$ cat config.mk
export PLATFORM = asap7
export DESIGN_NAME = col_scan_flat
export DESIGN_NICKNAME = d
export VERILOG_FILES = /design/src/rtl/col_scan_if.sv /design/src/rtl/col_scan.sv /design/src/flat_wrapper.sv
export SDC_FILE = /design/constraint.sdc
export NUM_CORES = 1
export LEC_CHECK = 0
export CAP_MARGIN = 20
export CORE_MARGIN = 1.5
export CORE_UTILIZATION = 54
export CORNER = TC
export CTS_BUF_LIST = BUFx4_ASAP7_75t_R
export CTS_CLUSTER_SIZE = 10
export DETAILED_ROUTE_END_ITERATION = 16
export DONT_BUFFER_PORTS = 1
export GPL_ROUTABILITY_DRIVEN = 0
export MAX_ROUTING_LAYER = M5
export PLACE_DENSITY = 0.72
export SETUP_SLACK_MARGIN = 30.0
export SLEW_MARGIN = 20
export SYNTH_ARGS = -nofsm -noshare
export SYNTH_HDL_FRONTEND = slang
export SYNTH_SLANG_ARGS = --single-unit
$ cat constraint.sdc
# times in ps, capacitances in fF
create_clock -name clk -period 289 [get_ports clk]
set_input_delay 57.8 -clock clk [delete_from_list [all_inputs] [get_ports clk]]
set_output_delay 57.8 -clock clk [all_outputs]
set_load 1 [all_outputs]
$ cat src/rtl/col_scan_if.sv
// Column scanner bus: scan enable in, column index / active-low column drivers / frame pulse out.
interface col_scan_if #(
  parameter int NUM_COLS = 5
);
  logic                en;
  logic [2:0]          sel;
  logic [NUM_COLS-1:0] col;
  logic                frame_done;

  modport master (output en, input sel, col, frame_done);
  modport slave  (input en, output sel, col, frame_done);
endinterface

$ cat src/rtl/col_scan.sv
// Prescaled column scanner for the LED matrix; drives the decoder sel and active-low column enables.
// Optional anti-ghosting dead time between columns when SCAN_BLANK_EN is defined.
module col_scan #(
  parameter int DIV          = 50000,
  parameter int NUM_COLS     = 5,
  parameter int BLANK_CYCLES = 16
) (
  input  logic        clk,
  input  logic        rst,
  col_scan_if.slave   bus
);

  localparam int              PW       = (DIV > 1) ? $clog2(DIV) : 1;
  localparam logic [PW-1:0]   PRE_MAX  = PW'(DIV - 1);
  localparam logic [2:0]      LAST_COL = 3'(NUM_COLS - 1);

  typedef enum logic [1:0] {
    IDLE,
`ifdef SCAN_BLANK_EN
    BLANK,
`endif
    ACTIVE
  } state_t;

  state_t        state;
  logic [PW-1:0] presc;
  logic [2:0]    nxt_sel;
`ifdef SCAN_BLANK_EN
  localparam logic [7:0] BLANK_MAX = 8'(BLANK_CYCLES - 1);
  logic [7:0]    blank_cnt;
`endif

  function automatic logic [NUM_COLS-1:0] lit_col(input logic [2:0] s);
    return ~(NUM_COLS'(1) << s);
  endfunction

  always_comb begin
    nxt_sel = (bus.sel == LAST_COL) ? '0 : bus.sel + 3'd1;
  end

  always_ff @(posedge clk or posedge rst) begin
    if (rst) begin
      state          <= IDLE;
      presc          <= '0;
      bus.sel        <= '0;
      bus.col        <= '1;
      bus.frame_done <= 1'b0;
`ifdef SCAN_BLANK_EN
      blank_cnt      <= '0;
`endif
    end else begin
      bus.frame_done <= 1'b0;
      if (!bus.en) begin
        // Disable wins over any advance on the same edge, so no frame pulse escapes.
        state   <= IDLE;
        presc   <= '0;
        bus.sel <= '0;
        bus.col <= '1;
      end else begin
        case (state)
          IDLE: begin
            state   <= ACTIVE;
            presc   <= '0;
            bus.sel <= '0;
            bus.col <= lit_col(3'd0);
          end
          ACTIVE: begin
            if (presc == PRE_MAX) begin
              presc          <= '0;
              bus.sel        <= nxt_sel;
              bus.frame_done <= (bus.sel == LAST_COL);
`ifdef SCAN_BLANK_EN
              state          <= BLANK;
              blank_cnt      <= '0;
              bus.col        <= '1;
`else
              bus.col        <= lit_col(nxt_sel);
`endif
            end else begin
              presc <= presc + PW'(1);
            end
          end
`ifdef SCAN_BLANK_EN
          BLANK: begin
            if (blank_cnt == BLANK_MAX) begin
              state   <= ACTIVE;
              presc   <= '0;
              bus.col <= lit_col(bus.sel);
            end else begin
              blank_cnt <= blank_cnt + 8'd1;
            end
          end
`endif
          default: begin
            state   <= IDLE;
            presc   <= '0;
            bus.sel <= '0;
            bus.col <= '1;
          end
        endcase
      end
    end
  end

endmodule

$ cat src/flat_wrapper.sv
// flat-port wrapper written by rule: the top's interface ports become plain ports
module col_scan_flat 
#(
  parameter int DIV          = 50000,
  parameter int NUM_COLS     = 5,
  parameter int BLANK_CYCLES = 16
)
  (clk, rst, bus_en, bus_sel, bus_col, bus_frame_done);
  col_scan_if #(.NUM_COLS(NUM_COLS)) bus_i ();
  input  logic clk;
  input  logic rst;
  input wire logic [$bits(bus_i.en)-1:0] bus_en;
  output wire logic [$bits(bus_i.sel)-1:0] bus_sel;
  output wire logic [$bits(bus_i.col)-1:0] bus_col;
  output wire logic [$bits(bus_i.frame_done)-1:0] bus_frame_done;
  assign bus_i.en = bus_en;
  assign bus_sel = bus_i.sel;
  assign bus_col = bus_i.col;
  assign bus_frame_done = bus_i.frame_done;
  col_scan #(.DIV(DIV), .NUM_COLS(NUM_COLS), .BLANK_CYCLES(BLANK_CYCLES)) u_core (.clk(clk), .rst(rst), .bus(bus_i));
endmodule
==> results.txt, run 1 <==
* Kind of start point of the critical path: flop
- Register-to-register setup slack: 33 ps
* Final HPWL DP: 256 um
- Dividing total power by cell area gives a power density of 5060 nW/um2.
* Part of the Yosys area used for sequential elements: 45.7%
- After layout, the worst path uses 88.6% of the clock period.
* Synthesis Warnings: 1
- PortBufs: 0
- The synthesized netlist occupies a cell area of 21.6 um2.
- Final Max Tran Viols: 0
- Sum of internal, switching and leakage power: 128 uW
* Max Cap Viol: 0
* Fin. Hold Viols: 0
* Number of different library cells in the post-synthesis netlist: 30
- In this run the most used layer during global routing was M2.
- Total setup violations reported at the end of the flow: 0
- Clock tree from TritonCTS: built
- Top-level port count: 12
- Average vias per placed instance: 6.57
* CP cell instances: AND4x1 -> AND5x2 -> AND5x2 -> OA31x2
- Of the cells placed in the final design, the portion with a size suffix greater than 1 is 33.7%.
- Number of DRC markers in iteration 0: 30
* Max Clock Freq: 3.90 GHz
- The worst hold path belongs to the class input pin to async pin.
- Kind of end point of the critical path: flop
* Status: completed
- Wire length of the first global-routing pass: 640 um
- Area grow syn2layout: 17.6%
- After floorplanning, the core was divided into 22 placement rows.
- Syn Inst Count: 140
- Starting Density: 58.0%
- The startpoint identified for the worst register-to-register timing path is u_core.presc[13]$_DFF_PP0_.
* Area share of the largest cell type after synthesis: 45.7%
* Die H: 9.32 um
* Wire length on M2: 139 um
- Largest area contributor in the netlist: DFFASRHQNx1_ASAP7_75t_R
* Actual slew at the worst max-slew pin: 73.6 ps
* Number of storage elements in the synthesis netlist: 26
- Length in cells of the worst reg-to-reg path: 4
* Synth area leaders: DFFASRHQNx1_ASAP7_75t_R 46%, OAI21x1_ASAP7_75t_R 5.4%, OA21x2_ASAP7_75t_R 4.3%, NAND2x1_ASAP7_75t_R 4.1%, AND3x2_ASAP7_75t_R 3.3%
* Source-to-sink clock delay at the later pin of the worst-skew pair: 54 ps
* GRT Util Overall: 7.40%
- In the global route stage, M3 resource usage came out at 11.7%.
- After floorplanning, the core was sized to cover 37.2 um2.
- Clock transition at path regs: 26 ps
- The tree is rooted in a BUFx4_ASAP7_75t_R.
* Number of diodes: 0
- Routed wire per std cell: 1.70 um
- The floorplan step set the die width to 9.32 um.
* Critical-path top delay cell: DFFASRHQNx1_ASAP7_75t_R
- Stage delay of the slowest cell on the critical path: 72 ps
* Max rail drop VDD: 2140 uV
* Setup CP Type: flop to flop
- 1st-pass router iterations: 2
* Required time reported for the critical path endpoint: 327 ps
- The routed design uses 31 um of M4 wire.
- M4 Resource Use GR: 1.63%
* Max Fanout on Critical Path: 7
- Post-route DRC: 0
- Entering global routing, the biggest net connects 21 pins.
* Minimum setup slack in the final design: 32.9 ps
- Before CTS, the worst setup slack after placement is 14.6 ps.
* Clock tree buffer depth: 2
* M2 routing resource usage after global routing: 12.6%
- The count of nets left with antenna violations once routing finished came out at 0.
- The via count of the first global-routing pass was 1354.
* Detailed-routed wire length on M3: 202 um
* Count of vias placed by the detailed router: 1478
- Setup repair after global routing could not meet its margin everywhere.
- Overall die area: 86.9 um2
* Setup clock skew after layout: 3.63 ps
- Measured against its own limit, the worst slew margin works out to 77.0%.
- Total number of H-tree levels: 1
* Worst hold slack: 12.6 ps
- Leakage: 0.0194 uW
* Clk sink count: 26
- Worst r2r dst: u_core.bus.sel[2]$_DFFE_PP0P_
- Final net count: 186
- After global routing the overflow that remains totals 0.
* Total wire length after detailed routing: 383 um
- Data arrival at the endpoint of the critical path: 294 ps
* Most frequent cell on the critical path: AND5x2_ASAP7_75t_R
- After synthesis, the mean cell area works out to 0.154 um2.
- For the finished layout, the period the worst path requires is 256 ps.
- Summed over all failing endpoints, the final setup total negative slack is 0 ps.
- CTS Buf Count: 3
-- worst max-delay path, delay by kind of cell, from the launching register on --
kind	cells	cell delay [ps]
compound gates	1	30
flops	1	72
simple gates	3	136
-- sequential cells by signal, summed over array words and instances, names as in the netlist --
signal / count
u_core.bus.col: 5
u_core.bus.frame_done: 1
u_core.bus.sel: 3
u_core.presc: 16
u_core.state: 1
-- layout make-up --
cell class,instances,area (um2)
clock buffer,3,0.306
fill,184,11.8
inverter,15,0.656
multi-input combinational,89,10.1
sequential,26,9.86
tap,44,1.28
tie,26,1.14
timing repair buffer,22,2.06
-- where the power goes --
| part | switching, uW | internal [uW] | total, uW |
|---|---|---|---|
| Combinational | 8.50 | 4.51 | 13.0 |
| Sequential | 0.587 | 65.9 | 66.5 |
| Clock | 29.6 | 19.1 | 48.7 |
-- placed cells by master (no fill, tap or decap), types with 6 or more instances in the layout --
master	instances
BUFx3_ASAP7_75t_R	16
AND3x1_ASAP7_75t_R	6
INVx1_ASAP7_75t_R	15
OR3x1_ASAP7_75t_R	6
OR4x1_ASAP7_75t_R	6
NAND2x1_ASAP7_75t_R	10
OAI21x1_ASAP7_75t_R	10
OA21x2_ASAP7_75t_R	9
TIEHIx1_ASAP7_75t_R	26
AND3x2_ASAP7_75t_R	7
DFFASRHQNx1_ASAP7_75t_R	26
-- layer usage --
layer	vias up	part of all wire, %
M5	0	2.3
M1	550	-
M4	12	8.1
M7	-	0
M6	0	0
M3	91	53
M2	825	36
-- kinds of logic after synthesis --
group / Yosys count / share of synthesized area, %
buffers and inverters: 24 / 7.50
xor gates and xnor gates: 4 / 2.97
DFF: 26 / 45.7
other: 1 / 0.203
AOI/OAI and AO/OA: 28 / 15.7
and+or+nand+nor: 57 / 27.9
-- Yosys cell counts (all sizes together) --
library cell  number
OR4                6
NOR3               1
AND2               4
TIEHI              1
AO21               2
XNOR2              2
OA21               9
OR2                2
XOR2               2
AND5               5
NOR2               2
OR3                7
INV               15
AND4               4
OA31               2
OAI21             10
BUF                9
OA211              3
DFFASRHQN         26
AND3              13
AO31               1
NAND2             10
AOI21              1
OR5                3
-- through the flow --
stage	area [um2]	utilization, %	std cells
after floorplan	22.7	-	165
after global placement	23.5	63.1	205
after detailed placement	23.5	63.1	205
after CTS	25.2	67.8	223
after global routing	25.4	68.2	225
final	25.4	68.2	225
-- worst max-delay path by stage --
stage / slack (ps) / from / cells after the start / end
finish: 33 / u_core.presc[13]$_DFF_PP0_ / 4 / u_core.bus.sel[2]$_DFFE_PP0P_
global route: 28 / u_core.presc[1]$_DFF_PP0_ / 4 / u_core.bus.sel[2]$_DFFE_PP0P_
CTS: 34 / u_core.presc[3]$_DFF_PP0_ / 4 / u_core.presc[13]$_DFF_PP0_
detailed placement: 15 / u_core.presc[4]$_DFF_PP0_ / 4 / u_core.presc[10]$_DFF_PP0_
global placement: 19 / u_core.presc[4]$_DFF_PP0_ / 4 / u_core.presc[10]$_DFF_PP0_
floorplan: 35 / u_core.presc[0]$_DFF_PP0_ / 5 / u_core.presc[13]$_DFF_PP0_
-- what timing repair did --
item,in CTS,in global routing
setup buffers,13,1
endpoints found under the hold margin,3,3
hold buffers,2,1
gates resized for setup,1,0
endpoints found under the setup margin,9,6
pin swaps,2,2
No activity file was read; power rests on OpenSTA's default activity.
==> inputs of run 2 (changes only) <==
--- a/config.mk
+++ b/config.mk
@@ -15,7 +15,7 @@
 export DONT_BUFFER_PORTS = 1
 export GPL_ROUTABILITY_DRIVEN = 0
 export MAX_ROUTING_LAYER = M5
-export PLACE_DENSITY = 0.72
+export PLACE_DENSITY = 0.73
 export SETUP_SLACK_MARGIN = 30.0
 export SLEW_MARGIN = 20
 export SYNTH_ARGS = -nofsm -noshare
==> run 2 against run 1 <==
Clock skew decreased by 0.77 ps. Via count decreased by 2.0%. Sequential power about the same. Largest power group unchanged.
==> results.txt, run 2 (synthesized netlist as in run 1, its figures left out) <==
- Count of vias placed by the detailed router: 1449 (was 1478)
* Clock tree root driver cell: BUFx4_ASAP7_75t_R (unchanged)
- The critical path depth in cells was 4 (unchanged).
* Leakage: 0.0186 uW (was 0.0194 uW)
* Min-delay worst type: input pin to flop (was input pin to async pin)
* Fraction of layout instances using a drive strength above 1: 32.8% (was 33.7%)
* Final net count: 181 (was 186)
* Number of DRC markers in iteration 0: 28 (was 30)
- The transition time at the pin with the least slew margin was 128 ps (was 73.6 ps).
- The die area is 86.9 um2 (unchanged).
- The synthesis-to-finish area growth was 15.9% (was 17.6%).
- The biggest cell delay along the critical path is 76 ps (was 72 ps).
- Pin count of the biggest net entering global routing: 15 (was 21)
- Number of diodes: 0 (unchanged)
* M4 Wirelength: 29 um (was 31 um)
* Std cell rows: 22 (unchanged)
- Wire length on M2: 146 um (was 139 um)
- The flip-flop count of the largest register, all copies and words added was 16 (unchanged).
- Final design instance area without fill: 25.0 um2 (was 25.4 um2)
- Leading registers by flop count: u_core.presc (16), u_core.bus.col (5), u_core.bus.sel (3) (unchanged)
- Total setup violations reported at the end of the flow: 0 (unchanged)
* Register name with the most flops: u_core.presc (unchanged)
* Final Max Tran Viols: 0 (unchanged)
* Critical-path top delay cell: OR5x2_ASAP7_75t_R (was DFFASRHQNx1_ASAP7_75t_R)
- Total wire length after detailed routing: 358 um (was 383 um)
* Total number of H-tree levels: 1 (unchanged)
- Buffers & Inverters on Critical Path: 0 (unchanged)
- Most frequent cells in the layout: 26 x DFFASRHQNx1_ASAP7_75t_R, 26 x TIEHIx1_ASAP7_75t_R, 15 x INVx1_ASAP7_75t_R (was 26 x DFFASRHQNx1_ASAP7_75t_R, 26 x TIEHIx1_ASAP7_75t_R, 16 x BUFx3_ASAP7_75t_R).
- The placeable core area is 37.2 um2 (unchanged).
- Min Tclk post-route: 259 ps (was 256 ps)
- Routed wire per std cell: 1.62 um (was 1.70 um)
- The critical path's top delay family is simple AND/OR/NAND/NOR gates (unchanged).
* CP cell instances: OR5x2 -> OR4x1 -> OAI21x1 -> OA211x2 (was AND4x1 -> AND5x2 -> AND5x2 -> OA31x2)
- The arrival time of the worst setup path is 299 ps (was 294 ps).
- Total placed instance area: 23.6 um2 (was 23.5 um2)
- Status: completed (unchanged)
- Max Fanout on Critical Path: 9 (was 7)
- Wire length of the first global-routing pass: 611 um (was 640 um)
* Max rail drop VDD: 2370 uV (was 2140 uV)
- Post-route DRC: 0 (unchanged)
* Post-DRT Antenna Nets: 0 (unchanged)
- Counting instances, the worst hold path has a depth of 1.
- The required time of the critical path was 329 ps (was 327 ps).
* Final worst-path cycle share: 89.5% (was 88.6%)
- Detailed-routed wire length on M3: 174 um (was 202 um)
* Clock transition at path regs: 26 ps (about the same)
* PortBufs: 0 (unchanged)
- The number of top-level pins was 12 (unchanged).
- Max Cap Viol: 0 (unchanged)
- The number of endpoints with negative hold slack in the final report was 0 (unchanged).
* GRT Util Overall: 6.79% (was 7.40%)
* Length in cells of the worst reg-to-reg path: 4 (unchanged)
* Setup clock skew after layout: 2.87 ps (was 3.63 ps)
- Clk sink count: 26 (unchanged)
- The power density over the cells is 5180 nW/um2 (was 5060 nW/um2).
- Average vias per placed instance: 6.56 (was 6.57)
- Starting Density: 58.0% (unchanged)
- The total iterations of the first detailed-routing run was 4 (was 2).
* Horizontal die dimension: 9.32 um (unchanged)
- Clock tree buffer depth: 2 (unchanged)
* Remaining global-route overflow: 0 (unchanged)
* Source-to-sink clock delay at the later pin of the worst-skew pair: 54 ps (about the same)
- Max Clock Freq: 3.87 GHz (was 3.90 GHz)
- The classification of the worst setup path is flop to flop (unchanged).
- The remaining max-slew budget at the tightest pin is 60.0% (was 77.0%).
* Setup TNS: 0 ps (unchanged)
- The HPWL after detailed placement was 260 um (was 256 um).
- Kind of start point of the critical path: flop (unchanged)
* Clock tree from TritonCTS: built (unchanged)
* Number of global-route vias before repair: 1328 (was 1354)
- The endpoint type of the worst setup path was a flop (unchanged).
- RSZ-0062 raised after global routing: yes (unchanged).
- Die H: 9.32 um (unchanged)
* CTS Buf Count: 3 (unchanged)
==> run 2: changes by cell type in the layout (fill, tap and decap cells not counted) <==
cell,previous run,this run
BUFx3_ASAP7_75t_R,16,14
INVx2_ASAP7_75t_R,0,1
BUFx2_ASAP7_75t_R,3,1
NOR2x1_ASAP7_75t_R,2,1
NOR2x2_ASAP7_75t_R,0,1
BUFx6f_ASAP7_75t_R,3,2
==> run 2: report_power, final <==
part	total [uW]	internal (uW)	switching, uW	leakage [uW]
Combinational	12.3	3.95	8.29	0.0141
Sequential	66.5	65.9	0.585	0.00403
Clock	50.9	19.9	31.0	0.000409
Total	130	89.8	39.9	0.0186
==> run 2: final cells by class <==
class | instances | area [um2]
tap | 44 | 1.28
sequential | 26 | 9.86
clock inverter | 1 | 0.0583
multi-input combinational | 89 | 10.1
fill | 202 | 12.2
clock buffer | 3 | 0.306
inverter | 15 | 0.656
timing repair buffer | 17 | 1.59
tie | 26 | 1.14
==> run 2: per-stage QoR <==
stage / total power [uW] / hold WS (ps) / instances / setup slack, ps / utilization (%)
global route: 135 / 1.66 / 221 / 24.6 / 67.2
floorplan: 78.2 / 60.1 / 165 / 35.3 / -
detailed placement: 79.1 / 47.7 / 207 / 17.9 / 63.4
finish: 130 / 4.26 / 221 / 30.4 / 67.2
global placement: 79.0 / 47.7 / 207 / 22.7 / 63.4
CTS: 130 / 3.72 / 220 / 30.4 / 66.8
==> run 2: path summary, 6_finish.rpt <==
check | start | end | slack [ps]
worst min-delay path | bus_en | u_core.state[0]$_DFFE_PP0P_ | 4
worst max register to register | u_core.presc[2]$_DFF_PP0_ | u_core.presc[13]$_DFF_PP0_ | 30
max in group asynchronous | rst | u_core.presc[4]$_DFF_PP0_ | 197
min in group asynchronous | rst | u_core.bus.sel[2]$_DFFE_PP0P_ | 11
worst max-delay path | u_core.presc[2]$_DFF_PP0_ | u_core.presc[13]$_DFF_PP0_ | 30
worst min register to register | u_core.bus.col[2]$_DFFE_PP1P_ | u_core.bus.col[2]$_DFFE_PP1P_ | 72
==> run 2: per-layer routing <==
| layer | vias up | GRT usage [%] | part of all wire (%) |
|---|---|---|---|
| M4 | 11 | 1.35 | 8.1 |
| M3 | 76 | 10.2 | 49 |
| M2 | 821 | 12.4 | 41 |
| M5 | 0 | 1.30 | 2.0 |
| M7 | - | - | 0 |
| M1 | 541 | - | - |
| M6 | 0 | - | 0 |
==> run 2: worst reg2reg max path: stages, from the launching register on <==
cell	delay, ps
DFFASRHQNx1_ASAP7_75t_R	72
OR5x2_ASAP7_75t_R	76
OR4x1_ASAP7_75t_R	55
OAI21x1_ASAP7_75t_R	15
OA211x2_ASAP7_75t_R	27
==> run 2: timing repair <==
action | in CTS | in global routing
setup endpoints to repair | 8 | 7
setup buffers | 8 | 1
hold buffers | 1 | 0
hold endpoints to repair | 3 | 0
gates resized for setup | 1 | 1
pin swaps | 2 | 1
